`src/rtl/alu_arbiter.sv`:
```
// alu_arbiter: shares one combinational ALU between two requesters.
// Round-robin grant, one operation in flight, registered ALU operands,
// captured result/zero returned on a per-requester response channel.
module alu_arbiter #(
   parameter int WIDTH = 8,
   parameter int OPW   = 3
) (
   input  logic             clk,
   input  logic             rst_n,
   input  logic             req0_valid,
   output logic             req0_ready,
   input  logic [WIDTH-1:0] req0_a,
   input  logic [WIDTH-1:0] req0_b,
   input  logic [OPW-1:0]   req0_op,
   input  logic             req1_valid,
   output logic             req1_ready,
   input  logic [WIDTH-1:0] req1_a,
   input  logic [WIDTH-1:0] req1_b,
   input  logic [OPW-1:0]   req1_op,
   output logic             resp0_valid,
   input  logic             resp0_ready,
   output logic [WIDTH-1:0] resp0_result,
   output logic             resp0_zero,
   output logic             resp1_valid,
   input  logic             resp1_ready,
   output logic [WIDTH-1:0] resp1_result,
   output logic             resp1_zero,
   output logic [WIDTH-1:0] alu_data1,
   output logic [WIDTH-1:0] alu_data2,
   output logic [OPW-1:0]   alu_op,
   input  logic [WIDTH-1:0] alu_result,
   input  logic             alu_zero,
   output logic             busy
);

   typedef enum logic [1:0] {IDLE, ISSUE, RESP} state_t;

   state_t           state_reg, state_next;
   logic             last_grant_reg;
   logic             grant_reg;
   logic [WIDTH-1:0] a_reg, b_reg, res_reg;
   logic [OPW-1:0]   op_reg;
   logic             zero_reg;

   logic             sel;        // requester that would win in IDLE
   logic             accept;     // handshake happens this cycle
   logic             resp_done;  // response consumed this cycle

   // Grant choice: a lone requester wins; on a tie the one not served last wins.
   always_comb begin
      sel = req1_valid;
      if (req0_valid && req1_valid) begin
         sel = ~last_grant_reg;
      end
   end

   // State register.
   always_ff @(posedge clk) begin
      if (!rst_n) begin
         state_reg <= IDLE;
      end else begin
         state_reg <= state_next;
      end
   end

   // Next-state and handshake outputs; ready is gated by reset so nothing is accepted while held.
   always_comb begin
      state_next  = state_reg;
      req0_ready  = 1'b0;
      req1_ready  = 1'b0;
      resp0_valid = 1'b0;
      resp1_valid = 1'b0;
      accept      = 1'b0;
      resp_done   = 1'b0;
      case (state_reg)
         IDLE: begin
            if (rst_n && (req0_valid || req1_valid)) begin
               accept     = 1'b1;
               req0_ready = ~sel;
               req1_ready = sel;
               state_next = ISSUE;
            end
         end
         ISSUE: begin
            state_next = RESP;
         end
         RESP: begin
            resp0_valid = ~grant_reg;
            resp1_valid = grant_reg;
            resp_done   = grant_reg ? resp1_ready : resp0_ready;
            if (resp_done) begin
               state_next = IDLE;
            end
         end
         default: begin
            state_next = IDLE;
         end
      endcase
   end

   // Operand latch on handshake, result capture in ISSUE, round-robin pointer update on completion.
   always_ff @(posedge clk) begin
      if (!rst_n) begin
         last_grant_reg <= 1'b1;
         grant_reg      <= 1'b0;
         a_reg          <= '0;
         b_reg          <= '0;
         op_reg         <= '0;
         res_reg        <= '0;
         zero_reg       <= 1'b0;
      end else begin
         if (accept) begin
            grant_reg <= sel;
            a_reg     <= sel ? req1_a  : req0_a;
            b_reg     <= sel ? req1_b  : req0_b;
            op_reg    <= sel ? req1_op : req0_op;
         end
         if (state_reg == ISSUE) begin
            res_reg  <= alu_result;
            zero_reg <= alu_zero;
         end
         if (resp_done) begin
            last_grant_reg <= grant_reg;
         end
      end
   end

   assign alu_data1    = a_reg;
   assign alu_data2    = b_reg;
   assign alu_op       = op_reg;
   assign resp0_result = res_reg;
   assign resp1_result = res_reg;
   assign resp0_zero   = zero_reg;
   assign resp1_zero   = zero_reg;
   assign busy         = (state_reg != IDLE);

endmodule

```
`config.mk`:
```
export PLATFORM = ihp-sg13g2
export DESIGN_NAME = alu_arbiter
export DESIGN_NICKNAME = d
export VERILOG_FILES = /design/src/rtl/alu_arbiter.sv
export SDC_FILE = /design/constraint.sdc
export NUM_CORES = 1
export LEC_CHECK = 0
export BUFFER_PORTS_ARGS = -buffer_cell sg13g2_buf_2
export CELL_PAD_IN_SITES_DETAIL_PLACEMENT = 1
export CELL_PAD_IN_SITES_GLOBAL_PLACEMENT = 2
export CORE_UTILIZATION = 27
export CTS_BUF_LIST = sg13g2_buf_4 sg13g2_buf_8
export CTS_CLUSTER_DIAMETER = 40
export DETAILED_ROUTE_END_ITERATION = 7
export PLACE_DENSITY = 0.82
export SLEW_MARGIN = 20
export SYNTH_ARGS = -nofsm -noshare
export SYNTH_HDL_FRONTEND = slang
export SYNTH_SLANG_ARGS = --single-unit
export TNS_END_PERCENT = 10
```
`constraint.sdc`:
```
create_clock -name clk -period 1 [get_ports clk]
set_clock_uncertainty 0.1 [all_clocks]
set_input_delay 0 -clock clk [delete_from_list [all_inputs] [get_ports clk]]
set_output_delay 0 -clock clk [all_outputs]
set_load 0.02 [all_outputs]
```
`ihp-sg13g2_excerpts/config.mk`:
```
# Some lines of ihp-sg13g2/config.mk
# A value set with ?= is a default, which the design's own settings replace.
export DONT_USE_CELLS += \
sg13g2_lgcp_1 \
sg13g2_sighold \
sg13g2_slgcp_1 \
sg13g2_dfrbp_2
export IO_PLACER_V ?= Metal2
export IO_PLACER_H ?= Metal3
export CORE_MARGIN ?= 17.5
export PLACE_DENSITY ?= 0.65
export MIN_ROUTING_LAYER    ?= Metal2
export MAX_ROUTING_LAYER    ?= Metal5
```
`ihp-sg13g2_excerpts/tech.lef`:
```
# Some lines of ihp-sg13g2/lef/sg13g2_tech.lef
LAYER Metal1
  TYPE ROUTING ;
  DIRECTION HORIZONTAL ;
  PITCH 0.42 ;
  WIDTH 0.16 ;
END Metal1
LAYER Metal2
  TYPE ROUTING ;
  DIRECTION VERTICAL ;
  PITCH 0.48 ;
  WIDTH 0.20 ;
END Metal2
LAYER Metal3
  TYPE ROUTING ;
  DIRECTION HORIZONTAL ;
  PITCH 0.42 ;
  WIDTH 0.20 ;
END Metal3
LAYER Metal4
  TYPE ROUTING ;
  DIRECTION VERTICAL ;
  PITCH 0.48 ;
  WIDTH 0.20 ;
END Metal4
LAYER Metal5
  TYPE ROUTING ;
  DIRECTION HORIZONTAL ;
  PITCH 0.42 ;
  WIDTH 0.20 ;
END Metal5
# Some lines of ihp-sg13g2/lef/sg13g2_stdcell.lef
SITE CoreSite
  CLASS CORE ;
  SIZE 0.48 BY 3.78 ;
END CoreSite
```
`ihp-sg13g2_excerpts/setRC.tcl`:
```
# Some lines of ihp-sg13g2/setRC.tcl
# kohm/um and pF/um, for estimates until the routed wires are extracted.
set_layer_rc -layer Metal2 -resistance 2.53519E-03 -capacitance 1.69121E-04
set_layer_rc -layer Metal3 -resistance 1.54329E-03 -capacitance 1.82832E-04
set_layer_rc -layer Metal4 -resistance 6.31424E-04 -capacitance 1.66454E-04
set_layer_rc -layer Metal5 -resistance 6.84051E-04 -capacitance 8.57431E-05
set_wire_rc -signal -resistance 2.07259E-03 -capacitance 1.73072E-04
set_wire_rc -clock -resistance 2.48603E-03 -capacitance 1.44812E-04
```
`ihp-sg13g2_excerpts/cells.lib`:
```
/* Parts of the Liberty data used for synthesis and timing (excerpt, values as in the source).
   Cells: for some kinds of gate, the type with the most instances after synthesis (run 1). Some
   cells of the worst setup path after layout (run 1) are included. Some of that path's arcs have
   their delay table, in full. The other tables are samples, cut to their first index points. Other
   cells, attributes and tables are omitted. */
/* ihp-sg13g2/lib/sg13g2_stdcell_typ_1p20V_25C.lib */
library (sg13g2_stdcell_typ_1p20V_25C) {
  delay_model : table_lookup;
  capacitive_load_unit (1,pf);
  leakage_power_unit : "1pW";
  time_unit : "1ns";
  voltage_unit : "1V";
  nom_temperature : 25;
  nom_voltage : 1.2;
  operating_conditions (sg13g2_stdcell_typ_1p20V_25C) {
    process : 1;
    temperature : 25;
    voltage : 1.2;
  }
  power_lut_template (POWER_7x7ds1) {
    variable_1 : input_transition_time;
    variable_2 : total_output_net_capacitance;
  }
  lu_table_template (TIMING_DELAY_7x7ds1) {
    variable_1 : input_net_transition;
    variable_2 : total_output_net_capacitance;
  }
  power_lut_template (passive_POWER_7x1ds1) {
    variable_1 : input_transition_time;
  }
  cell (sg13g2_a21oi_1) {
    area : 9.072;
    cell_leakage_power : 114.477;
    pin (Y) {
      direction : "output";
      function : "!((A1*A2)+B1)";
      max_capacitance : 0.3;
    }
    pin (A1) {
      direction : "input";
      capacitance : 0.00301392;
      rise_capacitance : 0.00298592;
      fall_capacitance : 0.00304192;
    }
    pin (A2) {
      direction : "input";
      capacitance : 0.00304949;
      rise_capacitance : 0.00309582;
      fall_capacitance : 0.00300316;
    }
    pin (B1) {
      direction : "input";
      capacitance : 0.00287829;
      rise_capacitance : 0.0029488;
      fall_capacitance : 0.00280779;
    }
  }
  cell (sg13g2_and2_1) {
    area : 9.072;
    cell_leakage_power : 137.61;
    pin (X) {
      direction : "output";
      function : "(A*B)";
      max_capacitance : 0.3;
    }
    pin (A) {
      direction : "input";
      capacitance : 0.00254256;
      rise_capacitance : 0.00254437;
      fall_capacitance : 0.00254074;
    }
    pin (B) {
      direction : "input";
      capacitance : 0.00253612;
      rise_capacitance : 0.0025895;
      fall_capacitance : 0.00248274;
    }
  }
  cell (sg13g2_dfrbpq_1) {
    area : 48.9888;
    cell_leakage_power : 510.516;
    pin (Q) {
      direction : "output";
      function : "IQ";
      max_capacitance : 0.3;
      timing () {
        related_pin : "CLK";
        timing_sense : non_unate;
        timing_type : rising_edge;
        cell_fall (TIMING_DELAY_7x7ds1) {
          index_1 ("0.0186, 0.0966, 0.174, 0.3294, 0.6408, 1.263, 2.5074");
          index_2 ("0.001, 0.0234, 0.039, 0.0648, 0.108, 0.18, 0.3");
          values ( \
            "0.154285, 0.209118, 0.243731, 0.300859, 0.396453, 0.555453, 0.820278", \
            "0.191894, 0.246853, 0.281603, 0.338701, 0.434144, 0.593605, 0.857955", \
            "0.217177, 0.272107, 0.306819, 0.363899, 0.459339, 0.618299, 0.883161", \
            "0.253708, 0.308658, 0.343414, 0.400468, 0.495945, 0.654813, 0.919667", \
            "0.304544, 0.359502, 0.394272, 0.451322, 0.546755, 0.705678, 0.97054", \
            "0.373717, 0.428682, 0.463415, 0.520528, 0.615938, 0.774976, 1.03977", \
            "0.460282, 0.51517, 0.549932, 0.607023, 0.702482, 0.861511, 1.12629" \
          );
        }
      }
    }
    pin (CLK) {
      direction : "input";
      capacitance : 0.00276968;
      rise_capacitance : 0.00296935;
      fall_capacitance : 0.00253673;
      internal_power () {
        rise_power (passive_POWER_7x1ds1) {
          index_1 ("0.0186, 0.0966");
          values ( \
            "0.0110468, 0.0106605" \
          );
        }
      }
    }
    pin (D) {
      direction : "input";
      capacitance : 0.00141962;
      rise_capacitance : 0.00140953;
      fall_capacitance : 0.00142972;
    }
    pin (RESET_B) {
      direction : "input";
      capacitance : 0.00508666;
      rise_capacitance : 0.00509659;
      fall_capacitance : 0.00507838;
    }
    ff (IQ,IQN) {
      clear : "RESET_B'";
      clocked_on : "CLK";
      next_state : "D";
    }
  }
  cell (sg13g2_mux2_1) {
    area : 18.144;
    cell_leakage_power : 246.339;
    pin (X) {
      direction : "output";
      function : "(!S*A0)+(S*A1)";
      max_capacitance : 0.3;
      internal_power () {
        related_pin : "S";
        rise_power (POWER_7x7ds1) {
          index_1 ("0.0186, 0.0966, 0.174");
          index_2 ("0.001, 0.0234, 0.039");
          values ( \
            "0.00907677, 0.00945737, 0.00948487", \
            "0.00898543, 0.00934673, 0.00940513", \
            "0.00895423, 0.00924473, 0.00930633" \
          );
        }
      }
    }
    pin (A0) {
      direction : "input";
      capacitance : 0.00278055;
      rise_capacitance : 0.00282301;
      fall_capacitance : 0.00273808;
    }
    pin (A1) {
      direction : "input";
      capacitance : 0.00288461;
      rise_capacitance : 0.0029269;
      fall_capacitance : 0.00284232;
    }
    pin (S) {
      direction : "input";
      capacitance : 0.00505031;
      rise_capacitance : 0.00509659;
      fall_capacitance : 0.00500403;
    }
  }
  cell (sg13g2_or2_1) {
    area : 9.072;
    pin (X) {
      direction : "output";
      function : "(A+B)";
      max_capacitance : 0.3;
      timing () {
        related_pin : "B";
        timing_sense : positive_unate;
        timing_type : combinational;
        cell_fall (TIMING_DELAY_7x7ds1) {
          index_1 ("0.0186, 0.0966, 0.174, 0.3294, 0.6408, 1.263, 2.5074");
          index_2 ("0.001, 0.0234, 0.039, 0.0648, 0.108, 0.18, 0.3");
          values ( \
            "0.0860163, 0.150795, 0.186651, 0.244755, 0.340859, 0.500857, 0.767174", \
            "0.117977, 0.183621, 0.219802, 0.277703, 0.373874, 0.533891, 0.800031", \
            "0.140645, 0.207804, 0.244218, 0.302437, 0.398807, 0.558768, 0.825166", \
            "0.173712, 0.24389, 0.280525, 0.338969, 0.435678, 0.595908, 0.862273", \
            "0.219241, 0.296161, 0.333912, 0.39195, 0.488291, 0.648049, 0.914875", \
            "0.278542, 0.368128, 0.406942, 0.465618, 0.561354, 0.720658, 0.987016", \
            "0.355177, 0.464747, 0.507278, 0.568846, 0.667107, 0.827075, 1.09223" \
          );
        }
      }
    }
    pin (A) {
      direction : "input";
      capacitance : 0.00246875;
      rise_capacitance : 0.0024593;
      fall_capacitance : 0.00247819;
    }
    pin (B) {
      direction : "input";
      capacitance : 0.00229712;
      rise_capacitance : 0.00234896;
      fall_capacitance : 0.00224527;
    }
  }
}
```
The excerpt's cells in the synthesized netlist (run 1)
Cells by type: mux2_1 (number 37, total area 671.3 sq um); dfrbpq_1 (number 32, total area 1567.6 sq um); and2_1 (number 20, total area 181.4 sq um); a21oi_1 (number 14, total area 127.0 sq um); or2_1 (number 1, total area 9.1 sq um); other types (13) (number 53, total area 471.7 sq um); total (number 157, total area 3028.2 sq um).

Slew, load and delay along the final worst setup path (run 1)
Extracted parasitics: loads include the wires, and delays are computed at the effective capacitance, not at the whole load.

Path kind: register to register. Clock arrival at the launching flip-flop: 0.2174 ns.

Arc by arc: dfrbpq_1 (pins CLK -> Q, transitions rise -> fall, input wire delay 0.0000 ns, input transition 0.0383 ns, load capacitance 0.0094 pF, cell delay 0.1844 ns, arrival at the output 0.4018 ns); or2_1 (pins B -> X, transitions fall -> fall, input wire delay 0.0001 ns, input transition 0.0377 ns, load capacitance 0.0116 pF, cell delay 0.1245 ns, arrival at the output 0.5264 ns); nor3_2 (pins C -> Y, transitions fall -> rise, input wire delay 0.0002 ns, input transition 0.0520 ns, load capacitance 0.0100 pF, cell delay 0.0973 ns, arrival at the output 0.6238 ns); buf_2 (pins A -> X, transitions rise -> rise, input wire delay 0.0001 ns, input transition 0.0990 ns, load capacitance 0.0221 pF, cell delay 0.1270 ns, arrival at the output 0.7509 ns); buf_8 (pins A -> X, transitions rise -> rise, input wire delay 0.0002 ns, input transition 0.0566 ns, load capacitance 0.0222 pF, cell delay 0.0825 ns, arrival at the output 0.8336 ns); buf_1 (pins A -> X, transitions rise -> rise, input wire delay 0.0003 ns, input transition 0.0258 ns, load capacitance 0.0228 pF, cell delay 0.1166 ns, arrival at the output 0.9505 ns); mux2_1 (pins S -> X, transitions rise -> fall, input wire delay 0.0003 ns, input transition 0.0996 ns, load capacitance 0.0059 pF, cell delay 0.1872 ns, arrival at the output 1.1380 ns).

Arrival time: 1.1380 ns. Required time: 1.0017 ns. Slack: -0.1363 ns.

==> results by group, run 1 <==
Global route
  • Largest net degree at the start of global routing: 9
  • Total Routing Usage GR: 6.34%
  • Number of global-route vias before repair: 1858
  • Global-route wire length before repair: 13600 microns
  • Antenna violations before repair: 0
  • Grt ovf: 0

Cells and area
  • Proportion of layout cells with a drive suffix above 1: 35.3%
  • Final cell count without fillers: 354
  • Final design utilization: 49.3%
  • Sequential Area: 1570 sq um
  • Number of nets at the end of the flow: 409
  • Layout overhead on the synthesized area: 75.6%
  • Antenna diode instance count: 0
  • Fillers: 729
  • Area taken by multi-input logic gates: 1300 sq um

Synth
  • Number of storage elements in the synthesis netlist: 32
  • Warning count from the yosys run: 1
  • Average size of a mapped cell: 19.3 sq um
  • Cell variety after synth: 18
  • Synth Instances: 157
  • Sequential element share of the synthesized area: 51.8%
  • Mapped cell area: 3030 sq um

Flow run
  • Max cap viols: 0

Clock tree
  • CTS Sinks: 32
  • Cts bufs inserted: 9
  • TritonCTS clock tree: built
  • Cell at the root of the clock tree: sg13g2_buf_4
  • Clock transition at the registers of the reported paths: 0.04 ns
  • Depth of the CTS H-tree: 3
  • Worst-Skew Late Latency: 0.22 ns
  • CTS Buffer Depth: 2

Floorplan
  • Initial cell density of the core: 28.1%
  • Number of core rows: 27
  • Area enclosed by the die boundary: 19900 sq um
  • Y dimension of the die: 141 microns
  • TAP cells: 0
  • Number of placed I/O pins: 95
  • CORE AREA: 10800 sq um
  • Die W: 141 microns

Critical path
  • Data required, critical path: 1.00 ns
  • Kind of launch point of the worst setup path: register
  • Kind of capture point of the worst setup path: register
  • CP arrival: 1.14 ns
  • Worst-path cell with the longest stage delay: sg13g2_mux2_1
  • List of cells traversed by the critical path: or2_1, nor3_2, buf_2, buf_8, buf_1, mux2_1
  • Critical Path Fanout Max: 4
  • Kind of critical path: reg -> reg
  • Slowest stage delay, CP: 0.19 ns
  • R2R depth: 6

Place
  • Inst Count DP: 287
  • Count of port buffers added during placement: 94
  • Detailed placement HPWL: 6320 microns
  • Placer's final routability congestion estimate: 0.542

Timing
  • Final hold violations: 0
  • Max-fanout violation count: 0
  • Pin slew with the least headroom to its limit: 0.170 ns
  • Upper clock frequency limit: 880 MHz
  • Total of endpoints with negative setup slack in the final report: 21
  • Total count of max-transition violations in the final report: 0
  • Final period demand of the worst path: 1.14 ns
  • RSZ-0062 raised after global routing: true
  • Worst slew margin relative to its limit: 93.2%
  • PnR worst setup slack: -0.136 ns
  • Share of the clock period used by the worst path after layout: 114%

Route
  • Detailed-route DRC error count: 0
  • Number of DRC markers in iteration 0: 53
  • Detailed-route vias per instance: 4.58
  • Iteration count of the initial detailed-routing pass: 4
  • Drt total wl: 9050 microns
  • Vias: 1621
  • Drt wl/cell: 25.6 microns
  • DRT antenna net count: 0

Power
  • Leakage power figure: 355 nW
  • Worst vdd ir: 5.12 mV
  • PD cells: 635 nW/um^2
  • Total design power: 0.00338 W

Hold path
  • Type of the most critical hold path: in -> reg
  • Number of cells traversed by the worst hold path: 4

Outcome
  • Failing checks: setup timing
  • Run status: finished, violations left
cell families after synthesis:
kind of cell / Yosys count / share of synthesized area [%]
muxes: 38 / 22.8
DFF: 32 / 51.8
other: 1 / 0.240
AOI/OAI and AO/OA: 16 / 4.79
and+or+nand+nor: 50 / 14.6
buffers and inverters: 20 / 5.81
path summary, 6_finish.rpt:
kind,from,end,slack (ns)
max reg2reg,state_reg[1],alu_op[2],-0.14
max,state_reg[1],alu_op[2],-0.14
min,rst_n,state_reg[0],0.01
min reg2reg,resp0_result[7],resp0_result[7],0.21
per-stage QoR:
stage | hold WS, ns | area (sq um) | TNS (ns) | setup WS, ns
global route | 0.0121 | 5320 | -3.15 | -0.205
finish | 0.0104 | 5320 | -1.65 | -0.136
CTS | -0.00928 | 5260 | -2.17 | -0.159
global placement | 0.0725 | 4220 | 0 | 0.0115
floorplan | 0.00221 | 3250 | -0.803 | -0.0463
detailed placement | 0.0771 | 4220 | -0.176 | -0.0203
Yosys cell counts:
master	n	area (sq um)
sg13g2_nor3_2	1	16.3
sg13g2_buf_2	2	18.1
sg13g2_buf_8	2	47.2
sg13g2_mux2_1	37	671
sg13g2_o21ai_1	2	18.1
sg13g2_buf_1	13	94.3
sg13g2_nor2_1	2	14.5
sg13g2_a21oi_1	14	127
sg13g2_nand2b_1	11	99.8
sg13g2_nor2b_1	3	27.2
sg13g2_tiehi	1	7.26
sg13g2_dfrbpq_1	32	1570
sg13g2_and2_1	20	181
sg13g2_inv_1	3	16.3
sg13g2_nor2b_2	1	12.7
sg13g2_nand2_1	11	79.8
sg13g2_or2_1	1	9.07
sg13g2_mux2_2	1	20.0
cells in the final DEF, fill, tap and decap left out, types with 3 or more instances in the layout:
| cell | synthesis | final |
|---|---|---|
| sg13g2_nor2b_2 | 1 | 3 |
| sg13g2_dfrbpq_1 | 32 | 32 |
| sg13g2_nand2_1 | 11 | 9 |
| sg13g2_dlygate4sd3_1 | 0 | 50 |
| sg13g2_buf_1 | 13 | 17 |
| sg13g2_tiehi | 1 | 32 |
| sg13g2_buf_2 | 2 | 96 |
| sg13g2_nand2b_1 | 11 | 11 |
| sg13g2_buf_8 | 2 | 11 |
| sg13g2_mux2_1 | 37 | 37 |
| sg13g2_and2_1 | 20 | 20 |
| sg13g2_buf_4 | 0 | 9 |
| sg13g2_a21oi_1 | 14 | 13 |
where the power goes:
group	total (W)	internal [W]	switching, W
combinational	0.000813	0.000490	0.000324
clock	0.000630	0.000329	0.000301
sequential	0.00194	0.00189	0.0000440
per-layer routing:
| metal | track usage [%] | wire (microns) | part of all wire (%) | vias to the layer above |
|---|---|---|---|---|
| Metal1 | - | - | - | 908 |
| Metal2 | 16.2 | 5050 | 56 | 705 |
| Metal3 | 9.92 | 3950 | 44 | 8 |
| Metal4 | 0 | 49 | 0.54 | 0 |
| Metal5 | 0 | 0 | 0 | - |
worst max-delay path: cells and delay by family, from the launching register on:
kind / cells / cell delay, ns
flops: 1 / 0.18
buf+inv: 3 / 0.33
mux: 1 / 0.19
simple gates: 2 / 0.22
final cells by class:
class	instances	share of cell area, %
inverters	3	0.341
clock buffers	9	2.46
tie cells	32	4.37
repair buffers	174	38.9
flip-flops and latches	32	29.5
multi-input cells	104	24.4
timing repair:
item,in CTS,in global routing
hold endpoints to repair,30,0
pin swaps,2,6
hold buffers,50,0
setup buffers,8,2
gates resized for setup,10,6
setup endpoints to repair,23,28
No activity file was read; power rests on OpenSTA's default activity.
==> run 2, diff against run 1 <==
Settings changed: TNS_END_PERCENT 10 to 50.
==> run 2 against run 1 <==
Compared with the run above:
- the run still ends with setup timing unresolved
- register-to-register slack lost 0.02 ns
- sequential power is essentially flat
- power grew 0.66%
- via count grew 1.4%
- die area is the same
- largest power group unchanged
==> results by group, run 2 (synthesized netlist as in run 1, its figures left out) <==
Global route
  • Grt ovf: 0 (unchanged)
  • Most heavily used metal layer in global routing: Metal2 (unchanged)
  • Grt Metal3 use: 9.95% (was 9.92%)
  • Metal4 Usage GRT: 0% (unchanged)
  • Metal2 global-route usage: 16.2% (about the same)
  • Largest net degree at the start of global routing: 9 (unchanged)
  • Total Routing Usage GR: 6.35% (was 6.34%)
  • Antenna violations before repair: 0 (unchanged)
  • Global-route wire length before repair: 13600 microns (about the same)
  • Number of global-route vias before repair: 1872 (was 1858)

Power
  • Relative contribution of the clock network to total power: 18.6% (about the same)
  • Share of power burned in combinational logic: 24.5% (was 24.1%)
  • Internal Dissipation: 0.00273 W (was 0.00271 W)
  • PD cells: 632 nW/um^2 (was 635 nW/um^2)
  • Proportion of total power due to net switching: 19.8% (about the same)
  • Sequential fraction of design power: 56.9% (was 57.3%)
  • Net switching power figure: 0.000674 W (was 0.000668 W)
  • Leakage power figure: 352 nW (was 355 nW)
  • Worst vdd ir: 5.13 mV (was 5.12 mV)

Timing
  • Total of endpoints with negative setup slack in the final report: 21 (unchanged)
  • Final hold violations: 0 (unchanged)
  • Pin slew with the least headroom to its limit: 0.172 ns (was 0.170 ns)
  • Worst slack on hold paths: 0.00239 ns (was 0.0104 ns)
  • Worst slew margin relative to its limit: 93.1% (was 93.2%)
  • Share of the clock period used by the worst path after layout: 115% (was 114%)
  • PnR worst setup slack: -0.154 ns (was -0.136 ns)
  • Upper clock frequency limit: 867 MHz (was 880 MHz)
  • Total count of max-transition violations in the final report: 0 (unchanged)
  • RSZ-0062 raised after global routing: true (unchanged)
  • Max-fanout violation count: 0 (unchanged)
  • Final period demand of the worst path: 1.15 ns (was 1.14 ns)

Cells and area
  • Layout overhead on the synthesized area: 77.6% (was 75.6%)
  • Leading cell type in the layout, fill and taps excluded: sg13g2_buf_2 (unchanged)
  • Commonest cells after routing, fill and taps aside: sg13g2_buf_2, sg13g2_dlygate4sd3_1, sg13g2_mux2_1, sg13g2_dfrbpq_1, sg13g2_tiehi (unchanged)
  • Design Area, Final: 5380 sq um (was 5320 sq um)
  • Number of nets at the end of the flow: 412 (was 409)
  • Final cell count without fillers: 357 (was 354)
  • Fillers: 728 (was 729)
  • Proportion of layout cells with a drive suffix above 1: 35.6% (was 35.3%)
  • Antenna diode instance count: 0 (unchanged)

Place
  • Count of port buffers added during placement: 94 (unchanged)
  • Placer's final routability congestion estimate: 0.542 (unchanged)
  • Detailed placement HPWL: 6320 microns (unchanged)
  • Post-Place Worst Slack: -0.0203 ns (unchanged)
  • Instance area at placement: 4220 sq um (unchanged)
  • Inst Count DP: 287 (unchanged)

Critical path
  • Worst setup path startpoint: state_reg[1] (unchanged)
  • Kind of critical path: reg -> reg (unchanged)
  • R2R depth: 7 (was 6)
  • Critical register-to-register path startpoint: state_reg[1] (unchanged)
  • Critical Path Fanout Max: 4 (unchanged)
  • Data required, critical path: 1.00 ns (about the same)
  • CP endpoint: alu_op[2] (unchanged)
  • Kind of capture point of the worst setup path: register (unchanged)
  • CP arrival: 1.16 ns (was 1.14 ns)
  • Internal reg-to-reg setup slack: -0.15 ns (was -0.14 ns)
  • Kind of launch point of the worst setup path: register (unchanged)
  • Capture instance of the worst register-to-register path: alu_op[2] (unchanged)

Clock tree
  • Worst-Skew Late Latency: 0.22 ns (about the same)
  • Cell at the root of the clock tree: sg13g2_buf_4 (unchanged)
  • Clock transition at the registers of the reported paths: 0.04 ns (about the same)
  • TritonCTS clock tree: built (unchanged)
  • CTS Sinks: 32 (unchanged)
  • Depth of the CTS H-tree: 3 (unchanged)
  • CTS Buffer Depth: 2 (unchanged)
  • Cts bufs inserted: 9 (unchanged)

Floorplan
  • TAP cells: 0 (unchanged)
  • Initial cell density of the core: 28.1% (unchanged)
  • Die W: 141 microns (unchanged)
  • Number of core rows: 27 (unchanged)
  • Area enclosed by the die boundary: 19900 sq um (unchanged)
  • CORE AREA: 10800 sq um (unchanged)
  • Y dimension of the die: 141 microns (unchanged)
  • Number of placed I/O pins: 95 (unchanged)

Route
  • Number of DRC markers in iteration 0: 43 (was 53)
  • Iteration count of the initial detailed-routing pass: 4 (unchanged)
  • Detailed-route vias per instance: 4.61 (was 4.58)
  • Drt total wl: 9110 microns (was 9050 microns)
  • Drt wl/cell: 25.5 microns (was 25.6 microns)
  • Detailed-route DRC error count: 0 (unchanged)
  • Vias: 1644 (was 1621)
  • DRT antenna net count: 0 (unchanged)

Outcome
  • Run status: finished, violations left (unchanged)
  • Failing checks: setup timing (unchanged)

Hold path
  • Type of the most critical hold path: in -> reg (unchanged)

Flow run
  • Max cap viols: 0 (unchanged)
run 2: power groups by stage:
stage | combinational (W) | sequential, W | clock (W)
finish | 0.000833 | 0.00194 | 0.000632
detailed placement | 0.000648 | 0.00196 | 0
floorplan | 0.000304 | 0.00201 | 0
CTS | 0.000812 | 0.00194 | 0.000661
global route | 0.000896 | 0.00195 | 0.000719
global placement | 0.000639 | 0.00195 | 0
run 2: worst max-delay path, stage by stage (launching register included):
cell and delay [ns]:
sg13g2_dfrbpq_1 0.18, sg13g2_or2_1 0.12, sg13g2_nor3_2 0.11, sg13g2_buf_2 0.12, sg13g2_buf_8 0.08, sg13g2_buf_1 0.08
sg13g2_buf_8 0.08, sg13g2_mux2_1 0.16
run 2: repair_timing:
| action | CTS | global route |
|---|---|---|
| endpoints found under the setup margin | 23 | 29 |
| endpoints found under the hold margin | 30 | 0 |
| pin swaps | 2 | 7 |
| setup buffers | 11 | 4 |
| hold buffers | 50 | 0 |
| gates resized for setup | 13 | 12 |
run 2: final cells by class:
type                    instances  area, sq um  area share, %
tie cells                      32          232           4.32
flip-flops and latches         32         1570           29.1
clock buffers                   9          131           2.43
multi-input cells             104         1300           24.1
inverters                       3         18.1          0.337
repair buffers                177         2130           39.6
run 2: routing by layer:
metal,routed length (microns),vias up,part of all wire [%]
Metal1,-,912,-
Metal3,3970,6,44
Metal4,36,0,0.40
Metal2,5100,726,56
Metal5,0,-,0
run 2: worst min-delay path by stage:
stage	start	end	slack [ns]	depth (start not counted)
2_1_floorplan	alu_result[0]	resp0_result[0]	0.002	2
3_3_place_gp	alu_zero	resp0_zero	0.07	3
3_5_place_dp	alu_result[7]	resp0_result[7]	0.08	3
4_1_cts	rst_n	state_reg[0]	-0.009	4
5_1_grt	rst_n	state_reg[0]	0.007	4
6_report	rst_n	state_reg[0]	0.002	4
run 2: metrics by stage:
step / total power [W] / setup TNS (ns) / util, %
3_5_place_dp: 0.00260 / -0.176 / 39.2
4_1_cts: 0.00341 / -2.32 / 49.4
2_1_floorplan: 0.00231 / -0.803 / -
6_report: 0.00340 / -1.65 / 49.9
5_1_grt: 0.00356 / -3.25 / 49.9
3_3_place_gp: 0.00259 / 0 / 39.2
